This design was run with a modified .lib file in place of the original IHP SG13G2 PDK's. Gate delays, capacitances and power were changed (see the excerpt below), so these are not the results of the original IHP SG13G2. The PDK's .lef, .gds and wire RC files are unchanged.

## src/rtl/f3_ctrl_if.sv

```systemverilog
`default_nettype none
// ============================================================================
//  Module   : f3_ctrl_if
//  Purpose  : Bundles the F3 sequencer's write-side and read-side handshake
//             signals. The sequencer connects through the slave modport; the
//             pixel source / C3 engine side uses the master modport.
//  Signals  : wr_in_vld, f3_wr_en, f3_waddr, wr_frame_done, f3_full,
//             rd_start, rd_stall, rd_busy, f3_raddr, rd_vld, rd_win_last,
//             rd_done, ovf_err
//  Revision : 1.0  initial release
// ============================================================================
interface f3_ctrl_if #(
    parameter int ADDR_W = 8
);
    logic              wr_in_vld;
    logic              f3_wr_en;
    logic [ADDR_W-1:0] f3_waddr;
    logic              wr_frame_done;
    logic              f3_full;
    logic              rd_start;
    logic              rd_stall;
    logic              rd_busy;
    logic [ADDR_W-1:0] f3_raddr;
    logic              rd_vld;
    logic              rd_win_last;
    logic              rd_done;
    logic              ovf_err;

    modport slave (
        input  wr_in_vld, rd_start, rd_stall,
        output f3_wr_en, f3_waddr, wr_frame_done, f3_full,
               rd_busy, f3_raddr, rd_vld, rd_win_last, rd_done, ovf_err
    );

    modport master (
        output wr_in_vld, rd_start, rd_stall,
        input  f3_wr_en, f3_waddr, wr_frame_done, f3_full,
               rd_busy, f3_raddr, rd_vld, rd_win_last, rd_done, ovf_err
    );
endinterface
`default_nettype wire

```

## src/rtl/f3_ctrl.sv

```systemverilog
`default_nettype none
// ============================================================================
//  Module   : f3_ctrl
//  Purpose  : Address sequencer for the single-buffered 6-channel F3 feature
//             map RAM. Fills one MAP_W x MAP_W frame from the pooled pixel
//             stream, then scans every KER x KER window (kx innermost, oy
//             outermost) issuing one read address per unstalled cycle with a
//             valid flag aligned to the RAM read data. The end of the scan
//             releases the buffer for the next fill.
//  Ports    : clk    - clock, rising edge
//             rst_n  - asynchronous active-low reset
//             bus    - f3_ctrl_if.slave: write strobe/address, frame status,
//                      scan control, read address/valid/last/done, ovf_err
//  Config   : F3_OVF_CHK_EN - when defined, a pixel arriving while the frame
//                      is full sets the sticky ovf_err flag; otherwise
//                      ovf_err is tied low and such pixels are dropped silently.
//  Revision : 1.0  initial release
// ============================================================================
module f3_ctrl #(
    parameter int MAP_W  = 14,
    parameter int KER    = 5,
    parameter int ADDR_W = 8,
    parameter int RD_LAT = 1
) (
    input wire logic   clk,
    input wire logic   rst_n,
    f3_ctrl_if.slave   bus
);
    localparam int OUT_W = MAP_W - KER + 1;
    localparam int OW    = $clog2(OUT_W + 1);
    localparam int KW    = $clog2(KER + 1);
    localparam int DW    = $clog2(RD_LAT + 1) + 1;

    localparam logic [ADDR_W-1:0] LAST_ADDR = ADDR_W'(MAP_W * MAP_W - 1);
    localparam logic [ADDR_W-1:0] ROW_STEP  = ADDR_W'(MAP_W);
    localparam logic [OW-1:0]     OMAX      = OW'(OUT_W - 1);
    localparam logic [KW-1:0]     KMAX      = KW'(KER - 1);
    localparam logic [DW-1:0]     DRAIN_END = DW'(RD_LAT);

    typedef enum logic [0:0] {W_FILL = 1'b0, W_FULL = 1'b1} wstate_t;
    typedef enum logic [1:0] {R_IDLE = 2'd0, R_RUN = 2'd1, R_DRAIN = 2'd2} rstate_t;

    // ---------------- write side ----------------
    wstate_t           r_wstate, w_wstate_nxt;
    logic [ADDR_W-1:0] r_wcnt, w_wcnt_nxt;
    logic              r_frame_done, w_frame_done_nxt;
    logic              w_wr_en;
    logic              w_release;

    // ---------------- read side -----------------
    rstate_t           r_rstate, w_rstate_nxt;
    logic [DW-1:0]     r_dcnt, w_dcnt_nxt;
    logic              r_rd_done;
    logic              w_issue;
    logic [OW-1:0]     r_oy, r_ox;
    logic [KW-1:0]     r_ky, r_kx;
    logic [ADDR_W-1:0] r_win_row;   // oy * MAP_W
    logic [ADDR_W-1:0] r_tap_row;   // (oy + ky) * MAP_W
    logic [ADDR_W-1:0] r_raddr;
    logic [ADDR_W-1:0] w_addr;
    logic              w_tap_last, w_scan_end;
    logic              r_issued, r_issued_last;
    logic [RD_LAT-1:0] r_vld_pipe, r_last_pipe;

    // The rd_done cycle is the release cycle: the buffer already reads as
    // empty, but a pixel arriving in that exact cycle is dropped. rst_n keeps
    // the strobe low while reset is asserted.
    assign w_wr_en = bus.wr_in_vld & (r_wstate == W_FILL) & ~r_rd_done & rst_n;

    always_comb begin
        w_wstate_nxt     = r_wstate;
        w_wcnt_nxt       = r_wcnt;
        w_frame_done_nxt = 1'b0;
        if (w_release) begin
            w_wstate_nxt = W_FILL;
            w_wcnt_nxt   = '0;
        end else if (w_wr_en) begin
            if (r_wcnt == LAST_ADDR) begin
                w_wstate_nxt     = W_FULL;
                w_frame_done_nxt = 1'b1;
            end else begin
                w_wcnt_nxt = r_wcnt + 1'b1;
            end
        end
    end

    always_ff @(posedge clk or negedge rst_n) begin
        if (!rst_n) begin
            r_wstate     <= W_FILL;
            r_wcnt       <= '0;
            r_frame_done <= 1'b0;
        end else begin
            r_wstate     <= w_wstate_nxt;
            r_wcnt       <= w_wcnt_nxt;
            r_frame_done <= w_frame_done_nxt;
        end
    end

    // ---------------- read FSM ----------------
    assign w_tap_last = (r_ky == KMAX) && (r_kx == KMAX);
    assign w_scan_end = w_tap_last && (r_oy == OMAX) && (r_ox == OMAX);
    assign w_addr     = r_tap_row + ADDR_W'(r_ox) + ADDR_W'(r_kx);

    always_comb begin
        w_rstate_nxt = r_rstate;
        w_dcnt_nxt   = r_dcnt;
        w_issue      = 1'b0;
        w_release    = 1'b0;
        case (r_rstate)
            // The start cycle itself issues the first address (unless stalled).
            R_IDLE: begin
                if (bus.rd_start && (r_wstate == W_FULL)) begin
                    w_rstate_nxt = R_RUN;
                    w_issue      = ~bus.rd_stall;
                end
            end
            R_RUN: w_issue = ~bus.rd_stall;
            // Hold until the last issued read has come back, then release.
            R_DRAIN: begin
                if (r_dcnt == DRAIN_END) begin
                    w_rstate_nxt = R_IDLE;
                    w_release    = 1'b1;
                end else begin
                    w_dcnt_nxt = r_dcnt + 1'b1;
                end
            end
            default: w_rstate_nxt = R_IDLE;
        endcase
        if (w_issue && w_scan_end) begin
            w_rstate_nxt = R_DRAIN;
            w_dcnt_nxt   = '0;
        end
    end

    always_ff @(posedge clk or negedge rst_n) begin
        if (!rst_n) begin
            r_rstate  <= R_IDLE;
            r_dcnt    <= '0;
            r_rd_done <= 1'b0;
        end else begin
            r_rstate  <= w_rstate_nxt;
            r_dcnt    <= w_dcnt_nxt;
            r_rd_done <= w_release;
        end
    end

    // Window counters; row bases advance by MAP_W instead of multiplying.
    // After the final tap every counter wraps to zero, ready for the next scan.
    always_ff @(posedge clk or negedge rst_n) begin
        if (!rst_n) begin
            r_oy      <= '0;
            r_ox      <= '0;
            r_ky      <= '0;
            r_kx      <= '0;
            r_win_row <= '0;
            r_tap_row <= '0;
            r_raddr   <= '0;
        end else if (w_issue) begin
            r_raddr <= w_addr;
            if (r_kx != KMAX) begin
                r_kx <= r_kx + 1'b1;
            end else begin
                r_kx <= '0;
                if (r_ky != KMAX) begin
                    r_ky      <= r_ky + 1'b1;
                    r_tap_row <= r_tap_row + ROW_STEP;
                end else begin
                    r_ky <= '0;
                    if (r_ox != OMAX) begin
                        r_ox      <= r_ox + 1'b1;
                        r_tap_row <= r_win_row;
                    end else begin
                        r_ox <= '0;
                        if (r_oy != OMAX) begin
                            r_oy      <= r_oy + 1'b1;
                            r_win_row <= r_win_row + ROW_STEP;
                            r_tap_row <= r_win_row + ROW_STEP;
                        end else begin
                            r_oy      <= '0;
                            r_win_row <= '0;
                            r_tap_row <= '0;
                        end
                    end
                end
            end
        end
    end

    // r_issued is aligned with f3_raddr; RD_LAT more stages align it with data.
    always_ff @(posedge clk or negedge rst_n) begin
        if (!rst_n) begin
            r_issued      <= 1'b0;
            r_issued_last <= 1'b0;
            r_vld_pipe    <= '0;
            r_last_pipe   <= '0;
        end else begin
            r_issued       <= w_issue;
            r_issued_last  <= w_issue & w_tap_last;
            r_vld_pipe[0]  <= r_issued;
            r_last_pipe[0] <= r_issued_last;
            for (int i = 1; i < RD_LAT; i++) begin
                r_vld_pipe[i]  <= r_vld_pipe[i-1];
                r_last_pipe[i] <= r_last_pipe[i-1];
            end
        end
    end

`ifdef F3_OVF_CHK_EN
    logic r_ovf;
    always_ff @(posedge clk or negedge rst_n) begin
        if (!rst_n) begin
            r_ovf <= 1'b0;
        end else if (bus.wr_in_vld && (r_wstate == W_FULL)) begin
            r_ovf <= 1'b1;
        end
    end
    assign bus.ovf_err = r_ovf;
`else
    assign bus.ovf_err = 1'b0;
`endif

    assign bus.f3_wr_en      = w_wr_en;
    assign bus.f3_waddr      = r_wcnt;
    assign bus.wr_frame_done = r_frame_done;
    assign bus.f3_full       = (r_wstate == W_FULL);
    assign bus.rd_busy       = (r_rstate != R_IDLE);
    assign bus.f3_raddr      = r_raddr;
    assign bus.rd_vld        = r_vld_pipe[RD_LAT-1];
    assign bus.rd_win_last   = r_last_pipe[RD_LAT-1];
    assign bus.rd_done       = r_rd_done;
endmodule
`default_nettype wire

```

## src/flat_wrapper.sv

```systemverilog
// flat-port wrapper written by rule: the top's interface ports become plain ports
module f3_ctrl_flat 
#(
    parameter int MAP_W  = 14,
    parameter int KER    = 5,
    parameter int ADDR_W = 8,
    parameter int RD_LAT = 1
)
  (clk, rst_n, bus_wr_in_vld, bus_rd_start, bus_rd_stall, bus_f3_wr_en, bus_f3_waddr, bus_wr_frame_done, bus_f3_full, bus_rd_busy, bus_f3_raddr, bus_rd_vld, bus_rd_win_last, bus_rd_done, bus_ovf_err);
  f3_ctrl_if #(.ADDR_W(ADDR_W)) bus_i ();
  input wire logic clk;
  input wire logic rst_n;
  input wire logic [$bits(bus_i.wr_in_vld)-1:0] bus_wr_in_vld;
  input wire logic [$bits(bus_i.rd_start)-1:0] bus_rd_start;
  input wire logic [$bits(bus_i.rd_stall)-1:0] bus_rd_stall;
  output wire logic [$bits(bus_i.f3_wr_en)-1:0] bus_f3_wr_en;
  output wire logic [$bits(bus_i.f3_waddr)-1:0] bus_f3_waddr;
  output wire logic [$bits(bus_i.wr_frame_done)-1:0] bus_wr_frame_done;
  output wire logic [$bits(bus_i.f3_full)-1:0] bus_f3_full;
  output wire logic [$bits(bus_i.rd_busy)-1:0] bus_rd_busy;
  output wire logic [$bits(bus_i.f3_raddr)-1:0] bus_f3_raddr;
  output wire logic [$bits(bus_i.rd_vld)-1:0] bus_rd_vld;
  output wire logic [$bits(bus_i.rd_win_last)-1:0] bus_rd_win_last;
  output wire logic [$bits(bus_i.rd_done)-1:0] bus_rd_done;
  output wire logic [$bits(bus_i.ovf_err)-1:0] bus_ovf_err;
  assign bus_i.wr_in_vld = bus_wr_in_vld;
  assign bus_i.rd_start = bus_rd_start;
  assign bus_i.rd_stall = bus_rd_stall;
  assign bus_f3_wr_en = bus_i.f3_wr_en;
  assign bus_f3_waddr = bus_i.f3_waddr;
  assign bus_wr_frame_done = bus_i.wr_frame_done;
  assign bus_f3_full = bus_i.f3_full;
  assign bus_rd_busy = bus_i.rd_busy;
  assign bus_f3_raddr = bus_i.f3_raddr;
  assign bus_rd_vld = bus_i.rd_vld;
  assign bus_rd_win_last = bus_i.rd_win_last;
  assign bus_rd_done = bus_i.rd_done;
  assign bus_ovf_err = bus_i.ovf_err;
  f3_ctrl #(.MAP_W(MAP_W), .KER(KER), .ADDR_W(ADDR_W), .RD_LAT(RD_LAT)) u_core (.clk(clk), .rst_n(rst_n), .bus(bus_i));
endmodule
```

## config.mk

```make
export PLATFORM = ihp-sg13g2
export DESIGN_NAME = f3_ctrl_flat
export DESIGN_NICKNAME = d
export VERILOG_FILES = /design/src/rtl/f3_ctrl_if.sv /design/src/rtl/f3_ctrl.sv /design/src/flat_wrapper.sv
export SDC_FILE = /design/constraint.sdc
export NUM_CORES = 1
export LEC_CHECK = 0
export BUFFER_PORTS_ARGS = -buffer_cell sg13g2_buf_2
export CORE_MARGIN = 20
export CORE_UTILIZATION = 48
export CTS_CLUSTER_DIAMETER = 60
export DETAILED_ROUTE_END_ITERATION = 8
export HOLD_SLACK_MARGIN = 0.05
export LIB_FILES = /design/modified/sg13g2_stdcell_typ_1p20V_25C.lib
export PLACE_DENSITY = 0.64
export SLEW_MARGIN = 40
export SYNTH_ARGS = -nofsm -noshare
export SYNTH_HDL_FRONTEND = slang
export SYNTH_SLANG_ARGS = --single-unit
```

## constraint.sdc

```tcl
create_clock -name clk -period 2.1 [get_ports clk]
set_input_delay 0 -clock clk [delete_from_list [all_inputs] [get_ports clk]]
set_output_delay 0 -clock clk [all_outputs]
set_load 0.1 [all_outputs]
```

## ihp-sg13g2_excerpts/config.mk

```make
# Some lines of ihp-sg13g2/config.mk
# The design's config.mk overrides what is set with ?=.
export DONT_USE_CELLS += \
sg13g2_lgcp_1 \
sg13g2_sighold \
sg13g2_slgcp_1 \
sg13g2_dfrbp_2
export CORE_MARGIN ?= 17.5
export PLACE_DENSITY ?= 0.65
export MIN_ROUTING_LAYER    ?= Metal2
export MAX_ROUTING_LAYER    ?= Metal5
```

## ihp-sg13g2_excerpts/tech.lef

```lef
# Some lines of ihp-sg13g2/lef/sg13g2_tech.lef
LAYER Metal1
  TYPE ROUTING ;
  DIRECTION HORIZONTAL ;
  PITCH 0.42 ;
  WIDTH 0.16 ;
END Metal1
LAYER Metal2
  TYPE ROUTING ;
  DIRECTION VERTICAL ;
  PITCH 0.48 ;
  WIDTH 0.20 ;
END Metal2
LAYER Metal3
  TYPE ROUTING ;
  DIRECTION HORIZONTAL ;
  PITCH 0.42 ;
  WIDTH 0.20 ;
END Metal3
LAYER Metal4
  TYPE ROUTING ;
  DIRECTION VERTICAL ;
  PITCH 0.48 ;
  WIDTH 0.20 ;
END Metal4
LAYER Metal5
  TYPE ROUTING ;
  DIRECTION HORIZONTAL ;
  PITCH 0.42 ;
  WIDTH 0.20 ;
END Metal5
# Some lines of ihp-sg13g2/lef/sg13g2_stdcell.lef
SITE CoreSite
  CLASS CORE ;
  SIZE 0.48 BY 3.78 ;
END CoreSite
```

## ihp-sg13g2_excerpts/setRC.tcl

```tcl
# Some lines of ihp-sg13g2/setRC.tcl
# Resistance in kohm and capacitance in pF, per um of wire. Final timing uses extracted values instead.
set_layer_rc -layer Metal2 -resistance 2.53519E-03 -capacitance 1.69121E-04
set_layer_rc -layer Metal3 -resistance 1.54329E-03 -capacitance 1.82832E-04
set_layer_rc -layer Metal4 -resistance 6.31424E-04 -capacitance 1.66454E-04
set_layer_rc -layer Metal5 -resistance 6.84051E-04 -capacitance 8.57431E-05
set_wire_rc -signal -resistance 2.07259E-03 -capacitance 1.73072E-04
set_wire_rc -clock -resistance 2.48603E-03 -capacitance 1.44812E-04
```

## ihp-sg13g2_excerpts/modified/cells.lib

```liberty
/* modified .lib (not the original values) */
/* Excerpt of the modified library that the flow read. It holds, for a selection of cell families,
   the type with the most total area after synthesis. It also covers part of the worst setup path
   after synthesis. Delay tables are given for some arcs of that path, cut to the rows and columns
   near its slews and loads. Of an arc's conditions, only those that set its delay on the path are
   kept. Further tables are examples, with their first few index points only. Other cells,
   attributes and tables are omitted. */
/* /design/modified/sg13g2_stdcell_typ_1p20V_25C.lib (modified) */
library (sg13g2_stdcell_typ_1p20V_25C) {
  delay_model : table_lookup;
  capacitive_load_unit (1,pf);
  leakage_power_unit : "1pW";
  time_unit : "1ns";
  voltage_unit : "1V";
  nom_voltage : 1.2;
  power_lut_template (POWER_7x7ds1) {
    variable_1 : input_transition_time;
    variable_2 : total_output_net_capacitance;
  }
  lu_table_template (TIMING_DELAY_7x7ds1) {
    variable_1 : input_net_transition;
    variable_2 : total_output_net_capacitance;
  }
  power_lut_template (passive_POWER_7x1ds1) {
    variable_1 : input_transition_time;
  }
  cell (sg13g2_a22oi_1) {
    area : 10.8486;
    cell_leakage_power : 213.852;
    pin (Y) {
      direction : "output";
      function : "!((A1*A2)+(B1*B2))";
      max_capacitance : 0.3;
      timing () {
        related_pin : "A1";
        timing_sense : negative_unate;
        timing_type : combinational;
        cell_rise (TIMING_DELAY_7x7ds1) {
          index_1 ("0.0186, 0.0966, 0.174");
          index_2 ("0.001, 0.0234, 0.039");
          values ( \
            "0.0632681, 0.217093, 0.322617", \
            "0.0959728, 0.256062, 0.362021", \
            "0.115421, 0.288497, 0.395405" \
          );
        }
      }
    }
    pin (A1) {
      direction : "input";
      capacitance : 0.00353812;
    }
    pin (A2) {
      direction : "input";
      capacitance : 0.00352909;
    }
    pin (B1) {
      direction : "input";
      capacitance : 0.00346317;
    }
    pin (B2) {
      direction : "input";
      capacitance : 0.00343754;
    }
  }
  cell (sg13g2_and3_1) {
    area : 12.7008;
    cell_leakage_power : 243.459;
    pin (X) {
      direction : "output";
      function : "(A*B*C)";
      max_capacitance : 0.3;
    }
    pin (A) {
      direction : "input";
      capacitance : 0.00243429;
    }
    pin (B) {
      direction : "input";
      capacitance : 0.00241383;
    }
    pin (C) {
      direction : "input";
      capacitance : 0.00242158;
    }
  }
  cell (sg13g2_and4_1) {
    area : 14.5152;
    pin (X) {
      direction : "output";
      function : "(A*B*C*D)";
      max_capacitance : 0.3;
      timing () {
        related_pin : "D";
        timing_sense : positive_unate;
        timing_type : combinational;
        cell_rise (TIMING_DELAY_7x7ds1) {
          index_1 ("1.263, 2.5074");
          index_2 ("0.001, 0.0234");
          values ( \
            "0.394237, 0.520574", \
            "0.488093, 0.642042" \
          );
        }
      }
    }
    pin (A) {
      direction : "input";
      capacitance : 0.00227498;
    }
    pin (B) {
      direction : "input";
      capacitance : 0.00239596;
    }
    pin (C) {
      direction : "input";
      capacitance : 0.00239154;
    }
    pin (D) {
      direction : "input";
      capacitance : 0.00239918;
    }
  }
  cell (sg13g2_buf_1) {
    area : 7.2576;
    cell_leakage_power : 232.769;
    pin (X) {
      direction : "output";
      function : "A";
      max_capacitance : 0.3;
      timing () {
        related_pin : "A";
        timing_sense : positive_unate;
        timing_type : combinational;
        cell_rise (TIMING_DELAY_7x7ds1) {
          index_1 ("0.0186, 0.0966, 0.174");
          index_2 ("0.001, 0.0234, 0.039");
          values ( \
            "0.0675932, 0.156828, 0.216092", \
            "0.112845, 0.20295, 0.26231", \
            "0.141152, 0.232259, 0.291506" \
          );
        }
      }
    }
    pin (A) {
      direction : "input";
      capacitance : 0.00258026;
    }
  }
  cell (sg13g2_dfrbpq_1) {
    area : 48.9888;
    cell_leakage_power : 704.512;
    pin (Q) {
      direction : "output";
      function : "IQ";
      max_capacitance : 0.3;
      timing () {
        related_pin : "CLK";
        timing_sense : non_unate;
        timing_type : rising_edge;
        cell_fall (TIMING_DELAY_7x7ds1) {
          index_1 ("0.0186, 0.0966");
          index_2 ("0.108, 0.18, 0.3");
          values ( \
            "0.511424, 0.716534, 1.05816", \
            "0.560046, 0.76575, 1.10676" \
          );
        }
      }
    }
    pin (CLK) {
      direction : "input";
      capacitance : 0.00252041;
      internal_power () {
        rise_power (passive_POWER_7x1ds1) {
          index_1 ("0.0186, 0.0966");
          values ( \
            "0.0110468, 0.0106605" \
          );
        }
      }
    }
    pin (D) {
      direction : "input";
      capacitance : 0.00129185;
    }
    pin (RESET_B) {
      direction : "input";
      capacitance : 0.00462886;
    }
    ff (IQ,IQN) {
      clear : "RESET_B'";
      clocked_on : "CLK";
      next_state : "D";
    }
  }
  cell (sg13g2_inv_1) {
    area : 5.4432;
    cell_leakage_power : 73.7137;
    pin (Y) {
      direction : "output";
      function : "!(A)";
      max_capacitance : 0.3;
      timing () {
        related_pin : "A";
        timing_sense : negative_unate;
        timing_type : combinational;
        cell_rise (TIMING_DELAY_7x7ds1) {
          index_1 ("0.0186, 0.0966, 0.174");
          index_2 ("0.001, 0.0234, 0.039");
          values ( \
            "0.0228268, 0.0942356, 0.142232", \
            "0.0442151, 0.141391, 0.1913", \
            "0.0548998, 0.178743, 0.234473" \
          );
        }
      }
    }
    pin (A) {
      direction : "input";
      capacitance : 0.00240866;
    }
  }
  cell (sg13g2_mux2_1) {
    area : 18.144;
    cell_leakage_power : 401.533;
    pin (X) {
      direction : "output";
      function : "(!S*A0)+(S*A1)";
      max_capacitance : 0.3;
      timing () {
        related_pin : "A0";
        timing_sense : positive_unate;
        timing_type : combinational;
        cell_rise (TIMING_DELAY_7x7ds1) {
          index_1 ("0.0186, 0.0966, 0.174");
          index_2 ("0.001, 0.0234, 0.039");
          values ( \
            "0.0653205, 0.123709, 0.160411", \
            "0.0946831, 0.153347, 0.190128", \
            "0.114664, 0.174066, 0.210966" \
          );
        }
      }
    }
    pin (A0) {
      direction : "input";
      capacitance : 0.00219663;
    }
    pin (A1) {
      direction : "input";
      capacitance : 0.00227884;
    }
    pin (S) {
      direction : "input";
      capacitance : 0.00398974;
    }
  }
  cell (sg13g2_nand2_1) {
    area : 7.2576;
    cell_leakage_power : 104.807;
    pin (Y) {
      direction : "output";
      function : "!(A*B)";
      max_capacitance : 0.3;
    }
    pin (A) {
      direction : "input";
      capacitance : 0.00303023;
    }
    pin (B) {
      direction : "input";
      capacitance : 0.00312703;
    }
  }
  cell (sg13g2_nand4_1) {
    area : 10.8864;
    pin (Y) {
      direction : "output";
      function : "!(A*B*C*D)";
      max_capacitance : 0.3;
      timing () {
        related_pin : "D";
        timing_sense : negative_unate;
        timing_type : combinational;
        cell_fall (TIMING_DELAY_7x7ds1) {
          index_1 ("0.0966, 0.174, 0.3294");
          index_2 ("0.001, 0.0234");
          values ( \
            "0.138168, 0.368281", \
            "0.160655, 0.398064", \
            "0.193662, 0.449599" \
          );
        }
      }
    }
    pin (A) {
      direction : "input";
      capacitance : 0.00301458;
    }
    pin (B) {
      direction : "input";
      capacitance : 0.00316086;
    }
    pin (C) {
      direction : "input";
      capacitance : 0.00318052;
    }
    pin (D) {
      direction : "input";
      capacitance : 0.00314931;
    }
  }
  cell (sg13g2_nor2_1) {
    area : 7.2576;
    cell_leakage_power : 155.067;
    pin (Y) {
      direction : "output";
      function : "!(A+B)";
      max_capacitance : 0.3;
      timing () {
        related_pin : "B";
        timing_sense : negative_unate;
        timing_type : combinational;
        cell_rise (TIMING_DELAY_7x7ds1) {
          index_1 ("0.174, 0.3294");
          index_2 ("0.001, 0.0234, 0.039");
          values ( \
            "0.0791551, 0.264823, 0.36728", \
            "0.098041, 0.33025, 0.4433" \
          );
        }
      }
    }
    pin (A) {
      direction : "input";
      capacitance : 0.0026758;
    }
    pin (B) {
      direction : "input";
      capacitance : 0.00256877;
    }
  }
  cell (sg13g2_nor4_1) {
    area : 10.8864;
    pin (Y) {
      direction : "output";
      function : "!(A+B+C+D)";
      max_capacitance : 0.3;
      timing () {
        related_pin : "A";
        timing_sense : negative_unate;
        timing_type : combinational;
        cell_rise (TIMING_DELAY_7x7ds1) {
          index_1 ("0.3294, 0.6408");
          index_2 ("0.108, 0.18");
          values ( \
            "1.63826, 2.58029", \
            "1.70927, 2.65625" \
          );
        }
      }
    }
    pin (A) {
      direction : "input";
      capacitance : 0.00262834;
    }
    pin (B) {
      direction : "input";
      capacitance : 0.00264264;
    }
    pin (C) {
      direction : "input";
      capacitance : 0.00261565;
    }
    pin (D) {
      direction : "input";
      capacitance : 0.00249268;
    }
  }
  cell (sg13g2_o21ai_1) {
    area : 9.072;
    cell_leakage_power : 159.566;
    pin (Y) {
      direction : "output";
      function : "!((A1+A2)*B1)";
      max_capacitance : 0.3;
      timing () {
        related_pin : "A1";
        timing_sense : negative_unate;
        timing_type : combinational;
        cell_rise (TIMING_DELAY_7x7ds1) {
          index_1 ("0.0186, 0.0966, 0.174");
          index_2 ("0.001, 0.0234");
          values ( \
            "0.0828835, 0.277297", \
            "0.118232, 0.31748", \
            "0.141216, 0.351869" \
          );
        }
      }
      internal_power () {
        related_pin : "B1";
        rise_power (POWER_7x7ds1) {
          index_1 ("0.0186, 0.0966");
          index_2 ("0.001, 0.0234, 0.039");
          values ( \
            "0.0012946, 0.00168719, 0.00168136", \
            "0.00117737, 0.00150676, 0.00153655" \
          );
        }
      }
    }
    pin (A1) {
      direction : "input";
      capacitance : 0.00259609;
    }
    pin (A2) {
      direction : "input";
      capacitance : 0.00257226;
    }
    pin (B1) {
      direction : "input";
      capacitance : 0.00247142;
    }
  }
  cell (sg13g2_or2_1) {
    area : 9.072;
    cell_leakage_power : 163.151;
    pin (X) {
      direction : "output";
      function : "(A+B)";
      max_capacitance : 0.3;
      timing () {
        related_pin : "A";
        timing_sense : positive_unate;
        timing_type : combinational;
        cell_rise (TIMING_DELAY_7x7ds1) {
          index_1 ("0.0186, 0.0966");
          index_2 ("0.001, 0.0234");
          values ( \
            "0.0879321, 0.190852", \
            "0.145907, 0.249644" \
          );
        }
      }
    }
    pin (A) {
      direction : "input";
      capacitance : 0.00224656;
    }
    pin (B) {
      direction : "input";
      capacitance : 0.00209038;
    }
  }
  cell (sg13g2_tielo) {
    area : 7.2576;
    cell_leakage_power : 97.1846;
    pin (L_LO) {
      direction : "output";
      function : "0";
    }
  }
  cell (sg13g2_xnor2_1) {
    area : 14.5152;
    cell_leakage_power : 438.226;
    pin (Y) {
      direction : "output";
      function : "!(A^B)";
      max_capacitance : 0.3;
      timing () {
        related_pin : "B";
        timing_sense : positive_unate;
        timing_type : combinational;
        when : "A";
        cell_rise (TIMING_DELAY_7x7ds1) {
          index_1 ("0.0186, 0.0966, 0.174");
          index_2 ("0.001, 0.0234");
          values ( \
            "0.0619454, 0.122755", \
            "0.0913012, 0.153482", \
            "0.110728, 0.173723" \
          );
        }
      }
      internal_power () {
        related_pin : "B";
        rise_power (POWER_7x7ds1) {
          index_1 ("0.0186, 0.0966");
          index_2 ("0.001, 0.0234");
          values ( \
            "0.00668191, 0.00665414", \
            "0.00639867, 0.0065311" \
          );
        }
      }
    }
    pin (A) {
      direction : "input";
      capacitance : 0.00427256;
    }
    pin (B) {
      direction : "input";
      capacitance : 0.00386712;
    }
  }
}
```

Results with the modified .lib:
# Cells and area after synthesis, for the excerpt's cell types
# lib_cell count total_area_um2
set synth_cells_by_type {}
lappend synth_cells_by_type {dfrbpq_1 57 2792.4}
lappend synth_cells_by_type {xnor2_1 30 435.5}
lappend synth_cells_by_type {o21ai_1 42 381.0}
lappend synth_cells_by_type {nand2_1 38 275.8}
lappend synth_cells_by_type {nor2_1 26 188.7}
lappend synth_cells_by_type {inv_1 26 141.5}
lappend synth_cells_by_type {a22oi_1 10 108.5}
lappend synth_cells_by_type {nand4_1 7 76.2}
lappend synth_cells_by_type {buf_1 6 43.5}
lappend synth_cells_by_type {nor4_1 4 43.5}
lappend synth_cells_by_type {and3_1 3 38.1}
lappend synth_cells_by_type {mux2_1 2 36.3}
lappend synth_cells_by_type {and4_1 2 29.0}
lappend synth_cells_by_type {or2_1 3 27.2}
lappend synth_cells_by_type {tielo 1 7.3}
lappend synth_cells_by_type {{other types (15)} 68 713.1}
lappend synth_cells_by_type {total 325 5337.6}

# Slew, load and delay along the worst setup path after synthesis
# Ideal clock, no wire load.
dict set report synth_launch {
  path_kind {reg2reg}
  launch_clock_arrival_ns 0.0000
}
# lib_cell arc edges in_slew_ns fanout output_load_pF arc_delay_ns t_out_ns
set synth_path_arcs {}
lappend synth_path_arcs {dfrbpq_1 {CLK -> Q} {rise -> fall} 0.0000 4 0.1082 0.5003 0.5003}
lappend synth_path_arcs {nor4_1 {A -> Y} {fall -> rise} 0.4279 5 0.1113 1.7036 2.2039}
lappend synth_path_arcs {and4_1 {D -> X} {rise -> rise} 2.0796 4 0.0137 0.5375 2.7414}
lappend synth_path_arcs {nand4_1 {D -> Y} {rise -> fall} 0.1370 2 0.0064 0.2058 2.9472}
lappend synth_path_arcs {nor2_1 {B -> Y} {fall -> rise} 0.2438 1 0.0039 0.1142 3.0615}
lappend synth_path_arcs {xnor2_1 {B -> Y} {rise -> rise} 0.0979 1 0.0026 0.0962 3.1577}
lappend synth_path_arcs {nor2_1 {B -> Y} {rise -> fall} 0.1044 1 0.0013 0.0508 3.2085}
dict set report synth_path_end {
  t_arrival_ns 3.2085
  required_time_ns 1.9298
  setup_slack_ns -1.2788
}

Results with the modified .lib:
==> flow_summary.toml <==
[floorplan]
start_util = 0.4975
rows = 27
fp.dieH_um = 145.5
die_w_um = 145.5
tap_cells = 0
io_pins = 29
core-area_um2 = 10730
dieArea_um2 = 21160

[clocking]
clk_pin_slew_ns = 0.05
clkLatencyLatePin_ns = 0.49
cts_tree = "done"
h-tree-depth = 4
cts_setup_buffers = 0
cts_root_buf = "buf_4"
cts_buffer_depth = 2
cts_buffers = 17
cts_sinks = 57

[timing]
hold_viol = 0
finalSetupViolations = 0
rsz0062_at_grt = "false"
slew_headroom = 0.8521
drv_slew = 0
max_freq_mhz = 536.4
drv_fanout = 1
layout_min_cycle_time_ns = 1.864
period_share = 0.8877
worst_pin_slew_ns = 0.3709
finClkSkew_ns = 0.005950

[run_status]
run_status = "complete, but fails checks"
failed_checks = "fanout limit"

[critical_path]
worstRegToRegCells = 8
critPathCaptureType = "flop"
worst_ep_arrival_time_ns = 2.18
required_ns = 2.42
timing.rr.end = "u_core.r_tap_row[7]"
r2r_slack_ns = 0.24
start_kind = "flop"
crit_start = "u_core.bus.f3_full"
cp-endpoint = "u_core.r_tap_row[7]"
timing.rr.start = "u_core.bus.f3_full"
path_class = "reg -> reg"
path_max_fanout = 8

[place]
hpwlAfterDp_um = 6338
place.gp.congestion = 0.4781
dpl.cell_count = 365
io_buffers = 27

[synth]
ys_seq_elements = 57
synth.avg_cell_area_um2 = 16.42
netlist_instances = 325
syn-num-nets = 330
yosys_warnings = 1
syn-cell-area_um2 = 5338
ys_seq_area_frac = 0.5232
synth_cell_types = 30

[global_route]
grt_max_degree = 17
grt_overflow = 0
grt_pass1_wl_um = 14340
grt_antenna_before_repair = 0
grt_pass1_vias = 2484
grt_use_total = 0.05925

[routing]
via_per_inst = 5.965
post_drt_wl_per_cell_um = 21.49
firstDrtPassIters = 4
drt-initial-drc-count = 125
route.antenna.remaining_nets = 0
vias = 2392
routed_wl_um = 8617
drc_errors = 0

[hold_path]
hold_class = "in -> reg"
holdPathStages = 5

[flow_run]
maxCapViolCount = 0

[power_and_ir_drop]
power.leakage_nw = 534.8
powerDensity_nw_per_um2 = 445.8
peakVddDrop_mv = 5.067

[layout]
fin_cells = 401
n_antenna_cell = 0
drive_above_1_share = 0.1297
nets = 393
area_growth_pct = 16.52
fin_util = 0.5797
-- placed cells by master, fill, tap and decap left out, types with 2 or more instances in the layout --
cell and n:
a21o_1 8, a21oi_1 10, a22oi_1 10, and2_1 3, and3_1 3, and4_1 2, buf_1 28, buf_2 27
buf_8 16, dfrbpq_1 55, dfrbpq_2 2, dlygate4sd3_1 4, inv_1 34, inv_4 2, mux2_1 2, nand2_1 38
nand2b_1 6, nand3_1 13, nand3b_1 2, nand4_1 7, nor2_1 26, nor2b_1 7, nor3_1 7, nor4_1 3
o21ai_1 42, or2_1 3, xnor2_1 30, xor2_1 5
-- registers in the layout, summed over array words and instances, names as in the netlist, 2 cells and up --
name	flops
u_core.bus.f3_raddr	8
u_core.r_ox	4
u_core.bus.f3_waddr	8
u_core.r_dcnt	2
u_core.r_kx	3
u_core.r_ky	3
u_core.r_win_row	8
u_core.r_tap_row	8
u_core.r_oy	4
u_core.r_rstate	2
-- layer usage --
metal | wire length (um) | up-vias | track usage
Metal5 | 24 | - | 0
Metal1 | - | 1278 | -
Metal2 | 4446 | 1067 | 0.1454
Metal4 | 193 | 4 | 0
Metal3 | 3952 | 43 | 0.09736
-- report_power, final --
part	internal [W]	switching [W]
combinational	0.0000592	0.000230
sequential	0.00152	0.0000395
clock	0.000593	0.000335
total	0.00217	0.000604
-- cells in the mapped netlist --
| library cell | count | area (um^2) |
|---|---|---|
| nand2_2 | 1 | 10.89 |
| nor3_1 | 7 | 63.50 |
| a22oi_1 | 10 | 108.5 |
| buf_8 | 1 | 23.59 |
| inv_1 | 26 | 141.5 |
| a21o_1 | 8 | 101.6 |
| o21ai_1 | 42 | 381.0 |
| nand2b_1 | 6 | 54.43 |
| mux2_1 | 2 | 36.29 |
| or2_1 | 3 | 27.22 |
| nand2b_2 | 1 | 14.52 |
| nand3_1 | 13 | 117.9 |
| a21oi_1 | 10 | 90.72 |
| nand2_1 | 38 | 275.8 |
| nor2_1 | 26 | 188.7 |
| nand3b_1 | 2 | 25.40 |
| and2_1 | 3 | 27.22 |
| inv_4 | 2 | 21.77 |
| buf_1 | 6 | 43.55 |
| nor4_1 | 4 | 43.55 |
| tielo | 1 | 7.258 |
| xor2_1 | 5 | 72.58 |
| xnor2_1 | 30 | 435.5 |
| nand4_1 | 7 | 76.20 |
| and3_1 | 3 | 38.10 |
| buf_4 | 1 | 14.52 |
| nor2b_1 | 7 | 63.50 |
| dfrbpq_1 | 57 | 2792 |
| and2_2 | 1 | 10.89 |
| and4_1 | 2 | 29.03 |
-- through the flow --
step | total power (W) | hold WS [ns] | instance area [um^2] | TNS (ns) | worst slack [ns]
6_report | 0.002773 | 0.05728 | 6220 | 0 | 0.2358
5_1_grt | 0.002869 | 0.06943 | 6220 | 0 | 0.07358
4_1_cts | 0.002796 | 0.06068 | 6220 | 0 | 0.2380
3_5_place_dp | 0.001863 | 0.2442 | 5668 | 0 | 0.2702
3_3_place_gp | 0.001859 | 0.2406 | 5668 | 0 | 0.3323
2_1_floorplan | 0.001790 | 0.1251 | 5352 | -0.6351 | -0.2630
-- logic make-up (layout without fill, tap and decap cells) --
logic type	count (synthesis)	in the layout	synth area share
and+or+nand+nor	124	124	0.1999
AOI/OAI and AO/OA	70	70	0.1277
DFF	57	57	0.5232
buffers and inverters	36	112	0.04589
xor gates and xnor gates	35	35	0.09518
muxes	2	2	0.006799
other	1	1	0.001360
-- critical path: stages (launching register included) --
cell and delay, ns:
dfrbpq_2 0.27, a21o_1 0.14, nand3_1 0.21, inv_4 0.05, and2_2 0.13, buf_1 0.20, nor2b_1 0.39, a21oi_1 0.16
o21ai_1 0.13
-- worst min path at each step --
stage | start | endpoint
after floorplan | rst_n | u_core.bus.f3_raddr[0]
after global placement | u_core.r_issued | u_core.bus.rd_vld
after detailed placement | u_core.r_issued | u_core.bus.rd_vld
after CTS | bus_rd_stall | u_core.r_issued
after global routing | bus_rd_stall | u_core.r_issued
final | bus_rd_stall | u_core.r_issued
-- final cells by class --
| type | instances | area (um^2) |
|---|---|---|
| fillers | 559 | 4509 |
| flip-flops and latches | 57 | 2796 |
| multi-input cells | 231 | 2304 |
| repair buffers | 52 | 462.7 |
| clock buffers | 24 | 442.7 |
| inverters | 28 | 163.3 |
| clock inverters | 8 | 43.55 |
| tie cells | 1 | 7.258 |
-- what timing repair did --
action	in CTS	in global routing
gates resized for setup	0	0
hold endpoints to repair	10	0
hold buffers	4	0
Note: power is estimated with default switching activity, not from simulation.
